This run uses the IHP SG13G2 PDK with a modified .lib file. The gates' delay, capacitance and power values were changed, so the results differ from those of the original IHP SG13G2. The other PDK files (.lef, .gds, wire RC) are unchanged.

File: src/rtl/dsm_decimator_pkg.sv
// dsm_decimator_pkg: pwm code constants and defaults shared with the ternary modulator
package dsm_decimator_pkg;
  localparam logic [1:0] PWM_ZERO    = 2'b00;
  localparam logic [1:0] PWM_POS     = 2'b01;
  localparam logic [1:0] PWM_NEG     = 2'b11;
  localparam logic [1:0] PWM_ILLEGAL = 2'b10;
  localparam int DEC_R_LOG2 = 6;
  localparam int CIC_ORDER  = 3;
  function automatic logic signed [1:0] pwm_map(input logic [1:0] code);
    return (code == PWM_POS) ? 2'sb01 : (code == PWM_NEG) ? 2'sb11 : 2'sb00;
  endfunction
endpackage

File: src/rtl/dsm_decimator_if.sv
// dsm_decimator_if: pwm code stream in, decimated samples and error flag out
interface dsm_decimator_if #(parameter int OUT_BITS = 11);
  logic [1:0] pwm_i;
  logic pwm_valid;
  logic signed [OUT_BITS-1:0] dout;
  logic dout_valid;
  logic err;
  modport master(output pwm_i, pwm_valid, input dout, dout_valid, err);
  modport slave(input pwm_i, pwm_valid, output dout, dout_valid, err);
endinterface

File: src/rtl/dsm_decimator_comb.sv
// cic_comb_stage: one CIC comb section, dout = din - previous din captured on en
module cic_comb_stage #(
  parameter int W = 20
) (
  input  logic clock,
  input  logic reset,
  input  logic en,
  input  logic signed [W-1:0] din,
  output logic signed [W-1:0] dout
);
  logic signed [W-1:0] d;
  always_ff @(posedge clock or negedge reset)
    if (!reset) d <= '0;
    else if (en) d <= din;
  assign dout = din - d;
endmodule

File: src/rtl/dsm_decimator.sv
// dsm_decimator: 3rd-order CIC decimator turning the ternary pwm stream into signed samples
module dsm_decimator
  import dsm_decimator_pkg::*;
#(
  parameter int R_LOG2   = DEC_R_LOG2,
  parameter int OUT_BITS = 11
) (
  input logic clock,
  input logic reset,
  dsm_decimator_if.slave bus
);
  localparam int ACC_BITS = 2 + CIC_ORDER * R_LOG2;
  localparam int SHIFT    = ACC_BITS - OUT_BITS;
  logic signed [1:0] m;
  logic signed [ACC_BITS-1:0] x, i1, i2, i3, c1, c2, c3;
  logic [R_LOG2-1:0] cnt;
  logic tick;
  assign m = pwm_map(bus.pwm_i);
  assign x = {{(ACC_BITS-2){m[1]}}, m};
  // integrators wrap modulo 2^ACC_BITS; the comb differences undo the wrap exactly
  always_ff @(posedge clock or negedge reset)
    if (!reset) begin
      i1 <= '0;
      i2 <= '0;
      i3 <= '0;
      cnt <= '0;
      tick <= 1'b0;
      bus.dout <= '0;
      bus.dout_valid <= 1'b0;
      bus.err <= 1'b0;
    end else begin
      if (bus.pwm_valid) begin
        i1 <= i1 + x;
        i2 <= i2 + i1;
        i3 <= i3 + i2;
        cnt <= cnt + R_LOG2'(1);
        if (bus.pwm_i == PWM_ILLEGAL) bus.err <= 1'b1;
      end
      tick <= bus.pwm_valid && (&cnt);
      bus.dout_valid <= tick;
      if (tick) bus.dout <= OUT_BITS'(c3 >>> SHIFT);
    end
  cic_comb_stage #(.W(ACC_BITS)) u_c1 (.clock(clock), .reset(reset), .en(tick), .din(i3), .dout(c1));
  cic_comb_stage #(.W(ACC_BITS)) u_c2 (.clock(clock), .reset(reset), .en(tick), .din(c1), .dout(c2));
  cic_comb_stage #(.W(ACC_BITS)) u_c3 (.clock(clock), .reset(reset), .en(tick), .din(c2), .dout(c3));
endmodule

File: src/flat_wrapper.sv
// flat-port wrapper written by rule: the top's interface ports become plain ports
module dsm_decimator_flat import dsm_decimator_pkg::*;
#(
  parameter int R_LOG2   = DEC_R_LOG2,
  parameter int OUT_BITS = 11
)
  (clock, reset, bus_pwm_i, bus_pwm_valid, bus_dout, bus_dout_valid, bus_err);
  dsm_decimator_if #(.OUT_BITS(OUT_BITS)) bus_i ();
  input logic clock;
  input logic reset;
  input wire logic [$bits(bus_i.pwm_i)-1:0] bus_pwm_i;
  input wire logic [$bits(bus_i.pwm_valid)-1:0] bus_pwm_valid;
  output wire logic [$bits(bus_i.dout)-1:0] bus_dout;
  output wire logic [$bits(bus_i.dout_valid)-1:0] bus_dout_valid;
  output wire logic [$bits(bus_i.err)-1:0] bus_err;
  assign bus_i.pwm_i = bus_pwm_i;
  assign bus_i.pwm_valid = bus_pwm_valid;
  assign bus_dout = bus_i.dout;
  assign bus_dout_valid = bus_i.dout_valid;
  assign bus_err = bus_i.err;
  dsm_decimator #(.R_LOG2(R_LOG2), .OUT_BITS(OUT_BITS)) u_core (.clock(clock), .reset(reset), .bus(bus_i));
endmodule
File: config.mk
export PLATFORM = ihp-sg13g2
export DESIGN_NAME = dsm_decimator_flat
export DESIGN_NICKNAME = d
export VERILOG_FILES = /design/src/rtl/dsm_decimator_pkg.sv /design/src/rtl/dsm_decimator_if.sv /design/src/rtl/dsm_decimator_comb.sv /design/src/rtl/dsm_decimator.sv /design/src/flat_wrapper.sv
export SDC_FILE = /design/constraint.sdc
export NUM_CORES = 1
export LEC_CHECK = 0
export BUFFER_PORTS_ARGS = -buffer_cell sg13g2_buf_1
export CAP_MARGIN = 0
export CORE_ASPECT_RATIO = 1.2
export CORE_MARGIN = 20
export CORE_UTILIZATION = 55
export CTS_CLUSTER_DIAMETER = 100
export DETAILED_ROUTE_END_ITERATION = 6
export GPL_TIMING_DRIVEN = 0
export LIB_FILES = /design/modified/sg13g2_stdcell_typ_1p20V_25C.lib
export PLACE_DENSITY = 0.74
export SLEW_MARGIN = 20
export SYNTH_ARGS = -nofsm -noshare
export SYNTH_HDL_FRONTEND = slang
export SYNTH_SLANG_ARGS = --single-unit
File: constraint.sdc
create_clock -name clock -period 2.45 [get_ports clock]
set_input_delay 0.245 -clock clock [delete_from_list [all_inputs] [get_ports clock]]
set_output_delay 0.245 -clock clock [all_outputs]
set_load 0.01 [all_outputs]
File: ihp-sg13g2_excerpts/config.mk
# From ihp-sg13g2/config.mk (excerpt)
# The design's config.mk overrides what is set with ?=.
export DONT_USE_CELLS += \
sg13g2_lgcp_1 \
sg13g2_sighold \
sg13g2_slgcp_1 \
sg13g2_dfrbp_2
export CORE_MARGIN ?= 17.5
export PLACE_DENSITY ?= 0.65
export MIN_ROUTING_LAYER    ?= Metal2
export MAX_ROUTING_LAYER    ?= Metal5
File: ihp-sg13g2_excerpts/tech.lef
# From ihp-sg13g2/lef/sg13g2_tech.lef (excerpt)
LAYER Metal1
  TYPE ROUTING ;
  DIRECTION HORIZONTAL ;
  PITCH 0.42 ;
  WIDTH 0.16 ;
END Metal1
LAYER Metal2
  TYPE ROUTING ;
  DIRECTION VERTICAL ;
  PITCH 0.48 ;
  WIDTH 0.20 ;
END Metal2
LAYER Metal3
  TYPE ROUTING ;
  DIRECTION HORIZONTAL ;
  PITCH 0.42 ;
  WIDTH 0.20 ;
END Metal3
LAYER Metal4
  TYPE ROUTING ;
  DIRECTION VERTICAL ;
  PITCH 0.48 ;
  WIDTH 0.20 ;
END Metal4
LAYER Metal5
  TYPE ROUTING ;
  DIRECTION HORIZONTAL ;
  PITCH 0.42 ;
  WIDTH 0.20 ;
END Metal5
# From ihp-sg13g2/lef/sg13g2_stdcell.lef (excerpt)
SITE CoreSite
  CLASS CORE ;
  SIZE 0.48 BY 3.78 ;
END CoreSite
File: ihp-sg13g2_excerpts/setRC.tcl
# From ihp-sg13g2/setRC.tcl (excerpt)
# Resistance in kohm and capacitance in pF, per um of wire. Final timing uses extracted values instead.
set_layer_rc -layer Metal2 -resistance 2.53519E-03 -capacitance 1.69121E-04
set_layer_rc -layer Metal3 -resistance 1.54329E-03 -capacitance 1.82832E-04
set_layer_rc -layer Metal4 -resistance 6.31424E-04 -capacitance 1.66454E-04
set_layer_rc -layer Metal5 -resistance 6.84051E-04 -capacitance 8.57431E-05
set_wire_rc -signal -resistance 2.07259E-03 -capacitance 1.73072E-04
set_wire_rc -clock -resistance 2.48603E-03 -capacitance 1.44812E-04
File: ihp-sg13g2_excerpts/modified/cells.lib
/* modified .lib (not the original values) */
/* Excerpt of the modified library that the flow read. It holds, for a selection of cell families,
   the type with the most instances after synthesis of the first run. Some cells of the worst setup
   path after layout of the first run are included. Delay tables are given for some arcs of that
   path, cut to the rows and columns near its slews and loads. Where several tables fit an arc's
   edges, the slowest sets its delay; tables that set no delay on this path are left out. Further
   tables are examples, with their first few index points only. Other cells, attributes and tables
   are omitted. */
/* /design/modified/sg13g2_stdcell_typ_1p20V_25C.lib (modified) */
library (sg13g2_stdcell_typ_1p20V_25C) {
  delay_model : table_lookup;
  capacitive_load_unit (1,pf);
  leakage_power_unit : "1pW";
  time_unit : "1ns";
  voltage_unit : "1V";
  nom_voltage : 1.2;
  power_lut_template (POWER_7x7ds1) {
    variable_1 : input_transition_time;
    variable_2 : total_output_net_capacitance;
  }
  lu_table_template (TIMING_DELAY_7x7ds1) {
    variable_1 : input_net_transition;
    variable_2 : total_output_net_capacitance;
  }
  power_lut_template (passive_POWER_7x1ds1) {
    variable_1 : input_transition_time;
  }
  cell (sg13g2_a21oi_1) {
    area : 9.072;
    cell_leakage_power : 123.635;
    pin (Y) {
      direction : "output";
      function : "!((A1*A2)+B1)";
    }
    pin (A1) {
      direction : "input";
      capacitance : 0.00241114;
    }
    pin (A2) {
      direction : "input";
      capacitance : 0.00243959;
    }
    pin (B1) {
      direction : "input";
      capacitance : 0.00230263;
    }
  }
  cell (sg13g2_a21oi_2) {
    area : 14.5152;
    pin (Y) {
      direction : "output";
      function : "!((A1*A2)+B1)";
      timing () {
        related_pin : "A2";
        timing_sense : negative_unate;
        timing_type : combinational;
        cell_fall (TIMING_DELAY_7x7ds1) {
          index_1 ("0.0186, 0.0966");
          index_2 ("0.001, 0.0468");
          values ( \
            "0.0256568, 0.0868927", \
            "0.0432813, 0.110447" \
          );
        }
      }
    }
    pin (A1) {
      direction : "input";
      capacitance : 0.00465043;
    }
    pin (A2) {
      direction : "input";
      capacitance : 0.00486422;
    }
    pin (B1) {
      direction : "input";
      capacitance : 0.00451209;
    }
  }
  cell (sg13g2_and2_1) {
    area : 9.072;
    cell_leakage_power : 244.946;
    pin (X) {
      direction : "output";
      function : "(A*B)";
      timing () {
        related_pin : "A";
        timing_sense : positive_unate;
        timing_type : combinational;
        cell_rise (TIMING_DELAY_7x7ds1) {
          index_1 ("0.0186, 0.0966");
          index_2 ("0.001, 0.0234, 0.039");
          values ( \
            "0.0662975, 0.135082, 0.178785", \
            "0.0984872, 0.168245, 0.211872" \
          );
        }
      }
    }
    pin (A) {
      direction : "input";
      capacitance : 0.00211032;
    }
    pin (B) {
      direction : "input";
      capacitance : 0.00210498;
    }
  }
  cell (sg13g2_buf_1) {
    area : 7.2576;
    cell_leakage_power : 183.126;
    pin (X) {
      direction : "output";
      function : "A";
    }
    pin (A) {
      direction : "input";
      capacitance : 0.00208232;
    }
  }
  cell (sg13g2_buf_8) {
    area : 23.5872;
    pin (X) {
      direction : "output";
      function : "A";
      timing () {
        related_pin : "A";
        timing_sense : positive_unate;
        timing_type : combinational;
        cell_fall (TIMING_DELAY_7x7ds1) {
          index_1 ("0.0186, 0.0966, 0.174");
          index_2 ("0.001, 0.1872");
          values ( \
            "0.0466502, 0.0951522", \
            "0.0741465, 0.123544", \
            "0.0924534, 0.143452" \
          );
        }
      }
    }
    pin (A) {
      direction : "input";
      capacitance : 0.00788052;
    }
  }
  cell (sg13g2_dfrbpq_1) {
    area : 48.9888;
    cell_leakage_power : 949.56;
    pin (Q) {
      direction : "output";
      function : "IQ";
      timing () {
        related_pin : "CLK";
        timing_sense : non_unate;
        timing_type : rising_edge;
        cell_fall (TIMING_DELAY_7x7ds1) {
          index_1 ("0.0186, 0.0966");
          index_2 ("0.001, 0.0234");
          values ( \
            "0.114171, 0.154747", \
            "0.142002, 0.182671" \
          );
        }
      }
    }
    pin (CLK) {
      direction : "input";
      capacitance : 0.00290816;
      internal_power () {
        rise_power (passive_POWER_7x1ds1) {
          index_1 ("0.0186, 0.0966, 0.174");
          values ( \
            "0.0131457, 0.012686, 0.0127174" \
          );
        }
      }
    }
    pin (D) {
      direction : "input";
      capacitance : 0.0014906;
    }
    pin (RESET_B) {
      direction : "input";
      capacitance : 0.00534099;
    }
    ff (IQ,IQN) {
      clear : "RESET_B'";
      clocked_on : "CLK";
      next_state : "D";
    }
  }
  cell (sg13g2_inv_1) {
    area : 5.4432;
    cell_leakage_power : 102.695;
    pin (Y) {
      direction : "output";
      function : "!(A)";
      timing () {
        related_pin : "A";
        timing_sense : negative_unate;
        timing_type : combinational;
        cell_rise (TIMING_DELAY_7x7ds1) {
          index_1 ("0.0186, 0.0966, 0.174");
          index_2 ("0.001, 0.0234, 0.039");
          values ( \
            "0.020976, 0.0865948, 0.1307", \
            "0.0406301, 0.129927, 0.175789", \
            "0.0504485, 0.164251, 0.215462" \
          );
        }
      }
    }
    pin (A) {
      direction : "input";
      capacitance : 0.00240866;
    }
  }
  cell (sg13g2_mux2_1) {
    area : 18.144;
    cell_leakage_power : 416.313;
    pin (X) {
      direction : "output";
      function : "(!S*A0)+(S*A1)";
      timing () {
        related_pin : "S";
        timing_sense : negative_unate;
        timing_type : combinational;
        when : "(A0 * !A1)";
        cell_fall (TIMING_DELAY_7x7ds1) {
          index_1 ("0.0966, 0.174");
          index_2 ("0.001, 0.0234");
          values ( \
            "0.20467, 0.283216", \
            "0.229987, 0.308392" \
          );
        }
      }
    }
    pin (A0) {
      direction : "input";
      capacitance : 0.00236347;
    }
    pin (A1) {
      direction : "input";
      capacitance : 0.00245192;
    }
    pin (S) {
      direction : "input";
      capacitance : 0.00429276;
    }
  }
  cell (sg13g2_nand2_1) {
    area : 7.2576;
    cell_leakage_power : 100.745;
    pin (Y) {
      direction : "output";
      function : "!(A*B)";
      timing () {
        related_pin : "B";
        timing_sense : negative_unate;
        timing_type : combinational;
        cell_rise (TIMING_DELAY_7x7ds1) {
          index_1 ("0.0186, 0.0966");
          index_2 ("0.001, 0.0234");
          values ( \
            "0.0203889, 0.0694825", \
            "0.0402222, 0.102774" \
          );
        }
      }
      internal_power () {
        related_pin : "B";
        rise_power (POWER_7x7ds1) {
          index_1 ("0.0186, 0.0966, 0.174");
          index_2 ("0.001, 0.0234, 0.039");
          values ( \
            "0.00251278, 0.00270283, 0.00267104", \
            "0.00231626, 0.00252747, 0.00253417", \
            "0.00246613, 0.00244804, 0.00249584" \
          );
        }
      }
    }
    pin (A) {
      direction : "input";
      capacitance : 0.00279935;
    }
    pin (B) {
      direction : "input";
      capacitance : 0.00288878;
    }
  }
  cell (sg13g2_nor2_1) {
    area : 7.2576;
    cell_leakage_power : 116.922;
    pin (Y) {
      direction : "output";
      function : "!(A+B)";
    }
    pin (A) {
      direction : "input";
      capacitance : 0.00282783;
    }
    pin (B) {
      direction : "input";
      capacitance : 0.00271473;
    }
  }
  cell (sg13g2_nor3_2) {
    area : 16.3296;
    pin (Y) {
      direction : "output";
      function : "!(A+B+C)";
      timing () {
        related_pin : "B";
        timing_sense : negative_unate;
        timing_type : combinational;
        cell_fall (TIMING_DELAY_7x7ds1) {
          index_1 ("0.0186, 0.0966, 0.174");
          index_2 ("0.001, 0.0468");
          values ( \
            "0.0319753, 0.0972165", \
            "0.0652054, 0.154868", \
            "0.0837588, 0.198886" \
          );
        }
      }
    }
    pin (A) {
      direction : "input";
      capacitance : 0.00535651;
    }
    pin (B) {
      direction : "input";
      capacitance : 0.00534917;
    }
    pin (C) {
      direction : "input";
      capacitance : 0.00518182;
    }
  }
  cell (sg13g2_o21ai_1) {
    area : 9.072;
    cell_leakage_power : 132.972;
    pin (Y) {
      direction : "output";
      function : "!((A1+A2)*B1)";
      timing () {
        related_pin : "A1";
        timing_sense : negative_unate;
        timing_type : combinational;
        cell_rise (TIMING_DELAY_7x7ds1) {
          index_1 ("0.0186, 0.0966, 0.174");
          index_2 ("0.001, 0.0234, 0.039");
          values ( \
            "0.0755309, 0.252699, 0.374012", \
            "0.107744, 0.289316, 0.410949", \
            "0.128689, 0.320654, 0.442733" \
          );
        }
      }
    }
    pin (A1) {
      direction : "input";
      capacitance : 0.00246123;
    }
    pin (A2) {
      direction : "input";
      capacitance : 0.00243864;
    }
    pin (B1) {
      direction : "input";
      capacitance : 0.00234303;
    }
  }
  cell (sg13g2_or2_1) {
    area : 9.072;
    cell_leakage_power : 116.044;
    pin (X) {
      direction : "output";
      function : "(A+B)";
      timing () {
        related_pin : "A";
        timing_sense : positive_unate;
        timing_type : combinational;
        cell_fall (TIMING_DELAY_7x7ds1) {
          index_1 ("0.0186, 0.0966, 0.174");
          index_2 ("0.001, 0.0234, 0.039");
          values ( \
            "0.109419, 0.185704, 0.228217", \
            "0.144064, 0.221318, 0.263869", \
            "0.168262, 0.247503, 0.29038" \
          );
        }
      }
    }
    pin (A) {
      direction : "input";
      capacitance : 0.00209844;
    }
    pin (B) {
      direction : "input";
      capacitance : 0.00195255;
    }
  }
  cell (sg13g2_xnor2_1) {
    area : 14.5152;
    cell_leakage_power : 340.842;
    pin (Y) {
      direction : "output";
      function : "!(A^B)";
      timing () {
        related_pin : "A";
        timing_sense : non_unate;
        timing_type : combinational;
        cell_rise (TIMING_DELAY_7x7ds1) {
          index_1 ("0.0186, 0.0966");
          index_2 ("0.001, 0.0234");
          values ( \
            "0.041885, 0.14354", \
            "0.0630921, 0.168309" \
          );
        }
      }
      internal_power () {
        related_pin : "B";
        rise_power (POWER_7x7ds1) {
          index_1 ("0.0186, 0.0966, 0.174");
          index_2 ("0.001, 0.0234, 0.039");
          values ( \
            "0.0104206, 0.0103773, 0.0101409", \
            "0.00997889, 0.0101854, 0.0101352", \
            "0.0099862, 0.0102037, 0.0101316" \
          );
        }
      }
    }
    pin (A) {
      direction : "input";
      capacitance : 0.00432878;
    }
    pin (B) {
      direction : "input";
      capacitance : 0.003918;
    }
  }
}
# results with the modified .lib
Word-level counts from Yosys, hierarchy flattened
Cells that the tools add are included.

cells by class
  div/mod/pow operators = 0
  $mul = 0
  add/subtract/negate cells = 7
  order comparisons = 0
  mux-type cells = 2
  shift-type cells = 0
  reductions and logical operators = 3
  bitwise gates (word level) = 0
  eq/ne operators = 3

operator list
  operator               number
  $sub A20 B20 Y20       3
  $add A20 B20 Y20       2
  $add A20 B2 Y20        1
  $add A6 B1 Y6 const B  1
  $reduce_and A6 Y1      1
  $eq A2 B2 Y1 const B   2
  $mux W2                2
  $eq A2 B1 Y1 const B   1
  $reduce_and A2 Y1      1
  $logic_and A1 B1 Y1    1

storage, ports and cells
  bits in writable memories = 0
  input port bits = 5
  register bits = 140
  latch bits = 0
  ROM bits = 0
  memories kept = 0

Depth between registers and ports, before layout
Gate-level depths: netlist of the first run.

  word-level depth = 4
  mapped depth = 28
  gate-level depth less buffers = 20

Cells and area by module
Synthesis of the first run repeated with hierarchy kept, for this count alone.

unflattened totals
  cells, all modules = 1266
  area total of the unflattened synthesis = 18722.4 um^2

by module, submodules not included
  module          times used  area an instance (um^2)  cells an instance
  dsm_decimator   1           9420.2                   606
  cic_comb_stage  3           3100.7                   220

Least setup slack after synthesis of the first run
No wires, ideal clock.

  path type = reg2reg
  start = register u_core.u_c1.d[0]
  end = register u_core.bus.dout[10] (netlist name)
  data arrival time = 2.536 ns
  setup slack = -0.172 ns
  required time = 2.364 ns
  cell stages (with the launch flop) = 26
  path buffers = 5
  path through = dfrbpq_1 buf_8 nor2b_2 buf_8 o21ai_1 nand4_1 nand3_1 xor2_1 nor2_2 o21ai_1 buf_2 nand4_1 buf_4 and4_2 nor4_2 nor4_2 or3_1 xnor2_1 nor3_2 nor3_1 a221oi_1 buf_2 a21oi_2 o21ai_1 mux2_1 nand2_1

on the way
  cells in the longest elaborated chain, start to end = 3

ends and longest elaborated chain
  what                            line                      RTL
  from (decl)                     dsm_decimator_comb.sv:11  logic signed [W-1:0] d;
  from (signal assigned)          dsm_decimator_comb.sv:14  else if (en) d <= din;
  $sub A20 B20 Y20 (3 in series)  dsm_decimator_comb.sv:15  assign dout = din - d;

No other way between the ends.
A chain may end at the register's enable or synchronous reset.

Worst setup path in the final report of the first run
  start = register u_core.i3[3]
  end = register u_core.bus.dout[10] (netlist name)

on the way
  cells in the longest elaborated chain, start to end = 3

ends and longest elaborated chain
  what                            line                      RTL
  from (decl)                     dsm_decimator.sv:15       logic signed [ACC_BITS-1:0] x, i1, i2, i3, c1, c2, c3;
  from (signal assigned)          dsm_decimator.sv:35       i3 <= i3 + i2;
  $sub A20 B20 Y20 (3 in series)  dsm_decimator_comb.sv:15

No other way between the ends.

Cells and area after synthesis of the first run, for the excerpt's cell types
instances and area
  cell type         number  area (um^2)
  nand2_1           155     1124.9
  xnor2_1           149     2162.8
  dfrbpq_1          140     6858.4
  buf_1             111     805.6
  o21ai_1           102     925.3
  nor2_1            95      689.5
  a21oi_1           94      852.8
  inv_1             49      266.7
  mux2_1            31      562.5
  or2_1             27      244.9
  and2_1            23      208.7
  buf_8             2       47.2
  nor3_2            2       32.7
  a21oi_2           1       14.5
  other types (22)  372     4277.5
  total             1353    19074.0

Worst setup path after layout of the first run, arc by arc
Loads are pin plus wire capacitance. Wire resistance can move a delay away from a plain table lookup.

launch
  path type = reg2reg
  clock arrival at the launching flip-flop = 0.2454 ns

arcs
  cell type      timing arc  transitions   input wire delay (ns)  slew at the input (ns)  fanout  load capacitance (pF)  arc delay (ns)  output arrival (ns)
  dfrbpq_1       CLK -> Q    rise -> fall  0.0000                 0.0174                  2       0.0059                 0.1226          0.3680
  buf_2          A -> X      fall -> fall  0.0000                 0.0203                  2       0.0128                 0.0574          0.4255
  buf_8          A -> X      fall -> fall  0.0001                 0.0234                  2       0.0072                 0.0500          0.4755
  nor2b_2        B_N -> Y    fall -> fall  0.0001                 0.0138                  2       0.0089                 0.0959          0.5715
  nor3_2         A -> Y      fall -> rise  0.0000                 0.0378                  1       0.0105                 0.1458          0.7174
  o21ai_1        B1 -> Y     rise -> fall  0.0002                 0.1243                  1       0.0059                 0.0926          0.8102
  buf_2          A -> X      fall -> fall  0.0001                 0.0698                  3       0.0129                 0.0748          0.8850
  buf_2          A -> X      fall -> fall  0.0002                 0.0246                  2       0.0097                 0.0559          0.9412
  a221oi_1       A2 -> Y     fall -> rise  0.0001                 0.0204                  1       0.0066                 0.1064          1.0477
  buf_2          A -> X      rise -> rise  0.0001                 0.0926                  4       0.0157                 0.0846          1.1324
  nor3_2         B -> Y      rise -> fall  0.0001                 0.0329                  1       0.0038                 0.0424          1.1749
  o21ai_1        A1 -> Y     fall -> rise  0.0000                 0.0414                  1       0.0059                 0.1242          1.2992
  (+8 left out)  -           -             -                      -                       -       -                      -               -
  nor4_2         C -> Y      fall -> rise  0.0002                 0.0266                  1       0.0034                 0.1333          2.0596
  buf_2          A -> X      rise -> rise  0.0000                 0.1133                  2       0.0130                 0.0869          2.1465
  nor3_2         B -> Y      rise -> fall  0.0002                 0.0299                  2       0.0077                 0.0469          2.1935
  or2_1          A -> X      fall -> fall  0.0001                 0.0486                  1       0.0035                 0.1314          2.3250
  a221oi_1       A2 -> Y     fall -> rise  0.0000                 0.0354                  2       0.0112                 0.1362          2.4612
  o21ai_1        A1 -> Y     rise -> fall  0.0001                 0.1261                  1       0.0082                 0.1291          2.5904
  a221oi_1       B1 -> Y     fall -> rise  0.0001                 0.0842                  1       0.0085                 0.1170          2.7076
  buf_2          A -> X      rise -> rise  0.0001                 0.1069                  2       0.0188                 0.0920          2.7997
  a21oi_2        A2 -> Y     rise -> fall  0.0005                 0.0376                  2       0.0113                 0.0440          2.8442
  o21ai_1        A2 -> Y     fall -> rise  0.0002                 0.0341                  2       0.0116                 0.1581          3.0025
  mux2_1         S -> X      rise -> fall  0.0002                 0.1654                  1       0.0045                 0.2393          3.2420
  nand2_1        B -> Y      fall -> rise  0.0000                 0.0461                  1       0.0024                 0.0306          3.2727

at the end point
  data arrival time = 3.2727 ns
  required time = 2.6240 ns
  setup slack = -0.6486 ns

# results with the modified .lib
==> summary.txt, run 1 <==
Cells and area
  • ANT cells: 0
  • Fin cells: around 1,700
  • Number of fill cells: between 1,500 and 2,000
  • Nets: ~1,700
  • Area Growth Syn to Fin: 22.0%
  • Design area: roughly 0.023 sq mm
  • Share of layout cells above drive strength 1: 0.122

Die
  • Die Span X: 210 um
  • Row cnt: 53
  • Die H: approximately 240 um
  • Initial Utilization: 0.562
  • Top Ports: 18
  • Tap Count: 0
  • DIE AREA: a little over 0.05 sq mm
  • Core area: around 0.034 sq mm

Timing
  • Hold WS: 0.147 ns
  • RSZ-0062 raised after global routing: true
  • FMAX: 323 MHz
  • Clock Skew: about 0.02 ns
  • Worst Tran Pin Value: between 0.2 and 0.3 ns
  • Fin crit share: 1.26
  • Post-layout worst setup margin: -0.649 ns
  • Max Slew Vio Count: 0
  • Fin. Hold Viols: 0
  • Max-fanout violation count: 1
  • Setup violations, final: 12
  • Slew margin rel.: 0.894
  • Fin crit period: slightly above 3 ns

GRT
  • Initial antenna violation count: 0
  • Vias in the first global route: 9,689
  • Global-route wire length before repair: between 50 and 60 mm
  • Total GRT Usage: 0.0961
  • Largest net degree at the start of global routing: 17
  • Grt total ovfl: 0

Critical path
  • Most common cell on crit path: buf_2
  • Critical path arrival: roughly 3.3 ns
  • Critical path class: flip-flop to flip-flop
  • WP data required: approximately 2.6 ns
  • Crit end category: flip-flop
  • Crit-path max cell delay: between 0.2 and 0.25 ns
  • Critical-path maximum fanout: 4
  • Worst path slowest cell: mux2_1
  • Startpoint type of the worst setup path: flip-flop
  • FF-to-FF path depth: 31

Power and ir drop
  • Power Density: ~700 mW/mm^2
  • Worst vdd ir: 11.8 mV
  • Static Leakage: about 1500 nW

Routing
  • Number of DRC markers in iteration 0: 666
  • Via density: 6.23
  • Metal3 routed WL: 14.3 mm
  • Metal4 wire length: roughly 2.8 mm
  • Pre-antenna DRT Iters: 4
  • Final wirelength: ~38 mm
  • DR vias: ~10,000
  • # DRC: 0
  • DRT Metal2 WL: 20.8 mm
  • Mean routed wirelength per cell: between 20 and 25 um
  • Post-route ant nets: 0

Synth
  • Post-Syn Instances: 1,353
  • Yosys reg bits: between 100 and 150
  • Largest area contributor in the netlist: dfrbpq_1
  • Yosys warns: 1
  • Syn_area_per_cell: ~14 sq um
  • Netlist cell types: 36
  • Synth top area cells: dfrbpq_1 36%, xnor2_1 11%, nand2_1 5.9%
  • Post-synth top flop: dfrbpq_1
  • Synth Net Count: roughly 1,400
  • Synth top area share: 0.360
  • Seq/Total Area, Yosys: 0.360
  • Cell Area, Synth: around 0.019 sq mm

Clock tree
  • CTS tree: built
  • Total CTS buffers: slightly below 50
  • Clock latency on the worst-skew pair: about 0.26 ns
  • # clock sinks: 140
  • Clock Path Buffers: 3
  • CTS root buf: buf_8
  • Clock Pin Slew Worst Setup and Hold Paths: roughly 0.020 ns
  • # H-tree levels: 5

Hold path
  • Hold path cells: 0
  • Hold Path Class: flip-flop to flip-flop

Placement
  • Final HPWL DP: roughly 25 mm
  • Inst Count DP: 1,448
  • Buffers added on ports: 15
  • Placed cell areas: 0.0198 sq mm
  • Routability cong.: just over 0.5

Status
  • Violated checks: fanout limit, setup timing
  • Status: finished with violations

Run
  • Max cap viols: 0
[report_power, final]
part | internal [W] | switching [W] | total [W]
clock | 0.00250 | 0.000852 | 0.00336
combinational | 0.00432 | 0.00354 | 0.00786
sequential | 0.00505 | 0.000232 | 0.00528
[cells by family after synthesis]
logic type	after synthesis	share of synthesized area
and+or+nand+nor	546	0.258
AOI/OAI and AO/OA	270	0.143
xor gates and xnor gates	184	0.140
buffers and inverters	182	0.0699
DFF	140	0.360
muxes	31	0.0295
[metal layers]
layer   share of wire  up-vias  track usage
Metal4          0.074        2      0.00653
Metal2           0.55     4734        0.263
Metal3           0.38      394        0.132
Metal1              -     5313            -
Metal5        0.00087        -     0.000474
[stage by stage]
stage	total power, W	setup TNS, ns	worst slack [ns]	utilization
6_report	0.0165	-2.98	-0.649	0.685
5_1_grt	0.0174	-4.73	-0.752	0.685
4_1_cts	0.0158	-1.59	-0.393	0.669
3_5_place_dp	0.0116	-4.12	-0.642	0.583
3_3_place_gp	0.0113	-65.94	-0.535	0.565
2_1_floorplan	0.0106	-0.0830	-0.0787	-
[critical path, delay by kind of cell, from the launching register on]
family          cells  cell delay (ns)
compound gates      9             0.95
buf+inv            11             0.73
simple gates        9             0.91
mux                 1             0.24
xor+xnor            1             0.07
flops               1             0.12
[sequential cells by signal, summed over array words and instances, names as in the netlist]
register / cells
u_core.i1: 20
u_core.i2: 20
u_core.i3: 20
u_core.u_c1.d: 20
u_core.u_c2.d: 20
u_core.u_c3.d: 20
u_core.bus.dout: 11
u_core.cnt: 6
u_core.bus.dout_valid: 1
u_core.bus.err: 1
u_core.tick: 1
[worst paths after layout]
kind                                                         to                     start  slack, ns
worst max-delay path            u_core.bus.dout[10]$_DFFE_PN0P_  u_core.i3[3]$_DFFE_PN0P_      -0.65
worst min-delay path            u_core.bus.dout_valid$_DFF_PN0_     u_core.tick$_DFF_PN0_       0.15
worst max register to register  u_core.bus.dout[10]$_DFFE_PN0P_  u_core.i3[3]$_DFFE_PN0P_      -0.65
worst min register to register  u_core.bus.dout_valid$_DFF_PN0_     u_core.tick$_DFF_PN0_       0.15
max in group asynchronous        u_core.bus.dout[6]$_DFFE_PN0P_                     reset       1.67
min in group asynchronous         u_core.u_c3.d[16]$_DFFE_PN0P_                     reset       0.35
[synthesized netlist by cell type, types with 30 or more instances]
cell,instances
xnor2_1,149
a21oi_1,94
nand2_1,155
o21ai_1,102
nand3_1,38
xor2_1,35
nor3_1,30
nor2_1,95
buf_1,111
nand2b_1,45
dfrbpq_1,140
inv_1,49
mux2_1,31
[cell usage in the layout (no fill, tap or decap), drive strengths merged]
cell type	Yosys	routed
nor2b	27	27
and2	23	23
nor4	24	24
nand4	16	16
xor2	35	35
nand3	38	38
nor2	96	96
dfrbpq	140	140
a21oi	95	95
nor3	32	32
or4	7	7
or2	27	27
a22oi	22	22
mux2	31	31
and3	15	15
nand3b	13	13
o21ai	102	102
buf	133	457
nand2b	46	46
a221oi	28	28
nand2	155	155
or3	14	14
a21o	23	23
inv	49	49
and4	13	13
xnor2	149	149
[area by class of cell]
type / count / area (sq um) / share of cell area
clock buffer: 61 / 1680 / 0.0721
sequential: 140 / 6870 / 0.295
inverter: 49 / 267 / 0.0115
buffer: 122 / 982 / 0.0422
multi-input combinational: 1031 / 11200 / 0.481
timing repair buffer: 274 / 2280 / 0.0979
[repair_timing]
| action | CTS | global route |
|---|---|---|
| pin swaps | 65 | 88 |
| setup buffers | 136 | 70 |
| endpoints found under the hold margin | 0 | 0 |
| endpoints found under the setup margin | 18 | 22 |
| hold buffers | 0 | 0 |
| gates resized for setup | 55 | 65 |
(Power assumes the default switching activity.)
==> run 2: changes to the inputs <==
Settings changed: BUFFER_PORTS_ARGS -buffer_cell sg13g2_buf_1 to unset, DONT_BUFFER_PORTS set to 1, PLACE_DENSITY 0.74 to 0.73.
# results with the modified .lib
==> run 2 against run 1 <==
Effect of this change: largest cell class unchanged; clock power about the same; clock skew down 0.0046 ns; critical endpoint unchanged; design area down 2.2%; register-to-register slack better by 0.05 ns; the run still ends with fanout limit, setup timing unresolved.
==> summary.txt, run 2 (same netlist as run 1, synthesis figures left out) <==
GRT
  • Global-route wire length before repair: 56.5 mm (-4.4%)
  • Total GRT Usage: 0.0911 (-0.00494)
  • Vias in the first global route: 9,300 (-4.0%)
  • Grt total ovfl: 0 (unchanged)
  • Largest net degree at the start of global routing: 141 (+124)
  • Initial antenna violation count: 0 (unchanged)

Power and ir drop
  • Clk pwr share: 0.207 (+0.004)
  • Pint: 0.0117 W (-1.3%)
  • Share of total power in sequential cells: 0.326 (+0.006)
  • Switching pwr: 0.00454 W (-1.9%)
  • Power Density: 714 mW/mm^2 (+0.69%)
  • Static Leakage: 1510 nW (+4.3%)
  • Combinational power share: 0.467 (-0.010)
  • Switching Share: 0.279 (-0.00110)
  • Worst vdd ir: 8.52 mV (-28%)
  • Power, Total: 0.0163 W (-1.5%)

Clock tree
  • # clock sinks: 140 (unchanged)
  • Hold Buf Count CTS: 0 (unchanged)
  • CTS root buf: buf_8
  • Clock Pin Slew Worst Setup and Hold Paths: 0.02 ns (about the same)
  • CTS tree: built
  • Clock Path Buffers: 3 (unchanged)
  • Total CTS buffers: 49 (unchanged)
  • # H-tree levels: 5 (unchanged)
  • Clock latency on the worst-skew pair: 0.26 ns (about the same)

Critical path
  • Critical path class: flip-flop to flip-flop
  • Most common cell on crit path: buf_2
  • Worst path slowest cell: mux2_1
  • Top delay family on crit path: simple AND/OR/NAND/NOR gates
  • WP data required: 2.62 ns (about the same)
  • Crit end category: flip-flop
  • Crit-path max cell delay: 0.24 ns (about the same)
  • Startpoint type of the worst setup path: flip-flop
  • Flop-to-flop setup slack: -0.60 ns (+0.05 ns)
  • Crit path from: u_core.u_c1.d[0]$_DFFE_PN0P_
  • Critical-path maximum fanout: 6 (+2)
  • Critical path arrival: 3.22 ns (-0.05 ns)
  • Buffers & Inverters on Critical Path: 9 (-2)
  • Reg2reg start: u_core.u_c1.d[0]$_DFFE_PN0P_

Cells and area
  • Area Growth Syn to Fin: 19.4%
  • Most frequent cells in the layout: 276 x buf_1, 153 x nand2_1, 149 x xnor2_1, 133 x dfrbpq_1, 102 x o21ai_1
  • Nets: 1,611 (-3.6%)
  • ANT cells: 0 (unchanged)
  • Share of layout cells above drive strength 1: 0.122 (-0.000336)
  • Number of fill cells: 1,615 (+0.75%)
  • Util after Layout: 0.671 (-0.0148)
  • Commonest non-fill, non-tap cell in the layout: buf_1

Timing
  • Fin crit share: 1.24 (-0.0219)
  • Post-layout worst setup margin: -0.595 ns (+0.0535 ns)
  • Clock Skew: 0.0159 ns (-0.00459 ns)
  • Fin. Hold Viols: 0 (unchanged)
  • Max Slew Vio Count: 0 (unchanged)
  • Slew margin rel.: 0.896 (+0.00189)
  • Fin crit period: 3.05 ns (-0.0535 ns)
  • Hold WS: 0.0725 ns (-0.0740 ns)
  • RSZ-0062 raised after global routing: true
  • Max-fanout violation count: 1 (unchanged)
  • Worst Tran Pin Value: 0.262 ns (-0.00475 ns)
  • FMAX: 328 MHz (+1.8%)
  • Setup violations, final: 12 (unchanged)

Run
  • Max cap viols: 0 (unchanged)

Die
  • Core area: 0.0339 sq mm (unchanged)
  • Die Span X: 210 um (unchanged)
  • DIE AREA: 0.0512 sq mm (unchanged)
  • Tap Count: 0 (unchanged)
  • Row cnt: 53 (unchanged)
  • Initial Utilization: 0.562 (unchanged)
  • Die H: 244 um (unchanged)
  • Top Ports: 18 (unchanged)

Hold path
  • Hold Path Class: input port to async pin

Routing
  • Mean routed wirelength per cell: 22.6 um (about the same)
  • DR vias: 10,200 (-2.6%)
  • Post-route ant nets: 0 (unchanged)
  • Via density: 6.30 (+1.1%)
  • Number of DRC markers in iteration 0: 631 (-5.3%)
  • # DRC: 0 (unchanged)
  • Pre-antenna DRT Iters: 7 (+3)
  • Final wirelength: 36.6 mm (-3.6%)

Placement
  • Pre-CTS setup slack: -0.648 ns (-0.00569 ns)
  • Routability cong.: 0.497 (-1.2%)
  • Buffers added on ports: 0 (-15)
  • Final HPWL DP: 23.4 mm (-6.4%)

Status
  • Status: finished with violations
  • Violated checks: fanout limit, setup timing
[run 2: per-layer routing]
metal / wire [um] / track usage
Metal2: 20400 / 0.251
Metal3: 13900 / 0.126
Metal4: 2270 / 0.00397
Metal5: 5 / 0
[run 2: repair_timing]
action,4_1_cts,5_1_grt
pin swaps,66,95
endpoints found under the setup margin,18,22
gates resized for setup,53,61
gates cloned,0,0
setup buffers,111,66
[run 2: metrics by stage]
stage | cell area, sq um | std cells | setup TNS [ns]
5_1_grt | 22800 | 1616 | -5.07
6_report | 22800 | 1616 | -2.82
4_1_cts | 22200 | 1573 | -1.91
3_3_place_gp | 19100 | 1353 | -2.61
3_5_place_dp | 19500 | 1408 | -4.36
2_1_floorplan | 19100 | 1353 | -0.0830
[run 2: worst reg2reg max path: cells and delay by family, from the launching register on]
| family | cells | stage delay, ns |
|---|---|---|
| AOI/OAI and AO/OA | 6 | 0.67 |
| xor gates and xnor gates | 2 | 0.26 |
| buffers and inverters | 9 | 0.66 |
| DFF | 1 | 0.15 |
| muxes | 1 | 0.24 |
| and+or+nand+nor | 10 | 0.99 |
[run 2: power by group through the flow]
stage,Sequential [W],Clock [W],Combinational (W)
4_1_cts,0.00526,0.00338,0.00695
3_3_place_gp,0.00525,0,0.00600
6_report,0.00530,0.00336,0.00760
5_1_grt,0.00536,0.00350,0.00830
2_1_floorplan,0.00521,0,0.00536
3_5_place_dp,0.00526,0,0.00631
[run 2: cell type report]
type,count,area [sq um],area share
clock buffer,61,1680,0.0737
sequential,140,6870,0.302
buffer,118,945,0.0415
inverter,49,274,0.0120
multi-input combinational,1031,11200,0.492
timing repair buffer,217,1790,0.0785
[run 2: final timing paths]
path / cells after the start / endpoint
worst min register to register: 0 / u_core.bus.dout_valid$_DFF_PN0_
max in group asynchronous: 0 / u_core.i1[8]$_DFFE_PN0P_
worst max register to register: 28 / u_core.bus.dout[10]$_DFFE_PN0P_
min in group clock: 2 / u_core.bus.err$_DFFE_PN0P_
worst max-delay path: 28 / u_core.bus.dout[10]$_DFFE_PN0P_
worst min-delay path: 0 / u_core.u_c3.d[16]$_DFFE_PN0P_
==> run 3: changes to the inputs <==
Settings changed: CELL_PAD_IN_SITES_DETAIL_PLACEMENT set to 0, CELL_PAD_IN_SITES_GLOBAL_PLACEMENT set to 1, CORE_UTILIZATION 55 to 47, PLACE_DENSITY 0.73 to 0.77, SYNTH_HIERARCHICAL set to 1.
# results with the modified .lib
==> run 3 against run 2 <==
Effect of this change: the run still ends with fanout limit, setup timing unresolved; critical path depth down 4; combinational power is 16% lower; sequential share of layout area up 1.8 points; global-route usage decreased by 2.0 points; clock skew down 0.010 ns; critical endpoint is now u_core/bus.dout[9]$_DFFE_PN0P_.
==> summary.txt, run 3 <==
Cells and area
  • Design area: 0.0215 sq mm (-5.7%)
  • Multi-input gate area in the final layout: 0.0107 sq mm (-4.3%)
  • Share of layout cells above drive strength 1: 0.117 (-0.00483)
  • Nets: 1,446 (-10%)
  • Most frequent cells in the layout: 181 x buf_1, 149 x nand2_1, 139 x xnor2_1, 135 x dfrbpq_1, 101 x o21ai_1
  • Seq. cell area: 0.00687 sq mm (about the same)
  • Area Growth Syn to Fin: 16.9%
  • Fin cells: 1,452 (-10%)
  • ANT cells: 0 (unchanged)
  • Number of fill cells: 2,088 (+29%)
  • Commonest non-fill, non-tap cell in the layout: buf_1

Routing
  • DR vias: 8,707 (-14%)
  • Final wirelength: 30.3 mm (-17%)
  • # DRC: 0 (unchanged)
  • Number of DRC markers in iteration 0: 426 (-32%)
  • Via density: 6.00 (-4.7%)
  • Pre-antenna DRT Iters: 4 (-3)
  • Mean routed wirelength per cell: 20.9 um (-7.7%)
  • Post-route ant nets: 0 (unchanged)

Timing
  • Setup violations, final: 13 (+1)
  • Clock Skew: 0.00578 ns (-0.0102 ns)
  • Post-layout worst setup margin: -0.652 ns (-0.0565 ns)
  • Worst Tran Pin Value: 0.295 ns (+0.0337 ns)
  • FMAX: 322 MHz (-1.8%)
  • Max-fanout violation count: 1 (unchanged)
  • Fin. Hold Viols: 0 (unchanged)
  • Fin crit period: 3.10 ns (+0.0565 ns)
  • RSZ-0062 raised after global routing: true
  • Fin crit share: 1.27 (+0.0231)
  • Max Slew Vio Count: 0 (unchanged)
  • Slew margin rel.: 0.882 (-0.0134)

Clock tree
  • CTS tree: built
  • # clock sinks: 140 (unchanged)
  • # H-tree levels: 5 (unchanged)
  • Clock Pin Slew Worst Setup and Hold Paths: 0.02 ns (about the same)
  • Total CTS buffers: 49 (unchanged)
  • CTS root buf: buf_8
  • Clock Path Buffers: 3 (unchanged)
  • Clock latency on the worst-skew pair: 0.25 ns (about the same)

GRT
  • Grt total ovfl: 0 (unchanged)
  • GRT busiest layer: Metal2
  • Initial antenna violation count: 0 (unchanged)
  • GR Util Metal3: 0.0966 (-0.0293)
  • Metal4 usage: 0 (-0.00397)
  • Total GRT Usage: 0.0715 (-0.0196)
  • Largest net degree at the start of global routing: 141 (unchanged)
  • Vias in the first global route: 8,199 (-12%)
  • Global-route wire length before repair: 49.2 mm (-13%)
  • Metal2 Usage GRT: 0.201 (-0.0497)

Hold path
  • Hold Path Class: input port to async pin

Power and ir drop
  • Worst vdd ir: 16.3 mV (+92%)
  • Power, Total: 0.0150 W (-7.7%)
  • Power Density: 699 mW/mm^2 (-2.1%)
  • Static Leakage: 2090 nW (+38%)

Die
  • Tap Count: 0 (unchanged)
  • Die H: 257 um (+5.2%)
  • Core area: 0.0381 sq mm (+12%)
  • DIE AREA: 0.0566 sq mm (+10%)
  • Top Ports: 18 (unchanged)
  • Row cnt: 56 (+5.7%)
  • Die Span X: 221 um (+5.0%)
  • Initial Utilization: 0.482 (-0.0796)

Placement
  • Placed cell areas: 0.0188 sq mm (-3.8%)
  • Final HPWL DP: 21.0 mm (-10%)
  • Pre-CTS setup slack: -0.931 ns (-0.283 ns)
  • Routability cong.: 0.461 (-7.3%)
  • Inst Count DP: 1,277 (-9.3%)
  • Buffers added on ports: 0 (unchanged)

Synth
  • Yosys warns: 7 (+6)
  • Post-Syn Instances: 1,234 (-8.8%)
  • Syn_area_per_cell: 14.9 sq um (+5.6%)
  • Synth Net Count: 1,239 (-8.8%)
  • Cell Area, Synth: 0.0184 sq mm (-3.7%)

Critical path
  • WP data required: 2.61 ns (about the same)
  • Flop-to-flop setup slack: -0.65 ns (-0.06 ns)
  • Crit end category: flip-flop
  • Reg2reg end: u_core/bus.dout[9]$_DFFE_PN0P_
  • Critical path class: flip-flop to flip-flop
  • Reg2reg start: u_core/i3[6]$_DFFE_PN0P_
  • Critical-path maximum fanout: 8 (+2)
  • Critical path arrival: 3.26 ns (+0.04 ns)
  • FF-to-FF path depth: 24 (-14%)
  • Startpoint type of the worst setup path: flip-flop

Status
  • Violated checks: fanout limit, setup timing
  • Status: finished with violations

Run
  • Max cap viols: 0 (unchanged)
[run 3: how the worst max path moves through the flow]
stage / start / endpoint / slack [ns] / cells past startpoint
2_1_floorplan: u_core/u_c1/d[0]$_DFFE_PN0P_ / u_core/bus.dout[10]$_DFFE_PN0P_ / -0.41 / 26
3_3_place_gp: u_core/u_c1/d[0]$_DFFE_PN0P_ / u_core/bus.dout[10]$_DFFE_PN0P_ / -0.81 / 28
3_5_place_dp: u_core/i3[6]$_DFFE_PN0P_ / u_core/bus.dout[10]$_DFFE_PN0P_ / -0.93 / 27
4_1_cts: u_core/u_c1/d[0]$_DFFE_PN0P_ / u_core/bus.dout[9]$_DFFE_PN0P_ / -0.65 / 31
5_1_grt: u_core/u_c1/d[0]$_DFFE_PN0P_ / u_core/bus.dout[10]$_DFFE_PN0P_ / -0.92 / 30
6_report: u_core/i3[6]$_DFFE_PN0P_ / u_core/bus.dout[9]$_DFFE_PN0P_ / -0.65 / 24
[run 3: layout make-up]
class | count | area share
Inverter | 67 | 0.0171
Buffer | 64 | 0.0297
Timing Repair Buffer | 156 | 0.0557
Clock buffer | 62 | 0.0785
Multi-Input combinational cell | 963 | 0.499
Sequential cell | 140 | 0.320
[run 3: critical path, stage by stage, from the launching register on]
cell and delay, ns:
dfrbpq_2 0.14, buf_8 0.06, nor2b_2 0.14, nor3_2 0.07, or4_1 0.24, o21ai_1 0.13, buf_1 0.07, buf_1 0.04
buf_1 0.04, a21o_1 0.08, a221oi_1 0.07, buf_1 0.08, nor4_2 0.24, or3_1 0.18, a221oi_1 0.03, nor3_2 0.15
nand2b_1 0.09, and2_1 0.11, mux2_1 0.20, nor3_2 0.15, nand2b_1 0.12, and2_1 0.13, mux2_1 0.20, nor3_2 0.11
mux2_1 0.13
[run 3: routing by layer]
layer,up-vias,wire (um),part of all wire
Metal1,4723,-,-
Metal2,3845,18100,0.60
Metal3,139,11300,0.37
Metal4,0,933,0.031
Metal5,-,0,0
[run 3: stage by stage]
stage               hold slack, ns   util  setup TNS [ns]
detailed placement           0.196  0.492           -7.94
floorplan                    0.164      -           -2.19
global route                0.0599  0.564           -8.74
global placement             0.193  0.484           -6.25
finish                      0.0767  0.564           -5.26
CTS                         0.0572  0.554           -4.18
[run 3: where the power goes]
part | total [W] | internal (W) | switching [W]
sequential | 0.00529 | 0.00497 | 0.000318
clock | 0.00333 | 0.00251 | 0.000825
combinational | 0.00638 | 0.00362 | 0.00276
total | 0.0150 | 0.0111 | 0.00391
[run 3: timing repair]
item / 4_1_cts / 5_1_grt
setup buffers: 70 / 44
setup endpoints to repair: 16 / 18
gates cloned: 0 / 0
hold buffers: 0 / 0
gates resized for setup: 29 / 11
pin swaps: 52 / 33
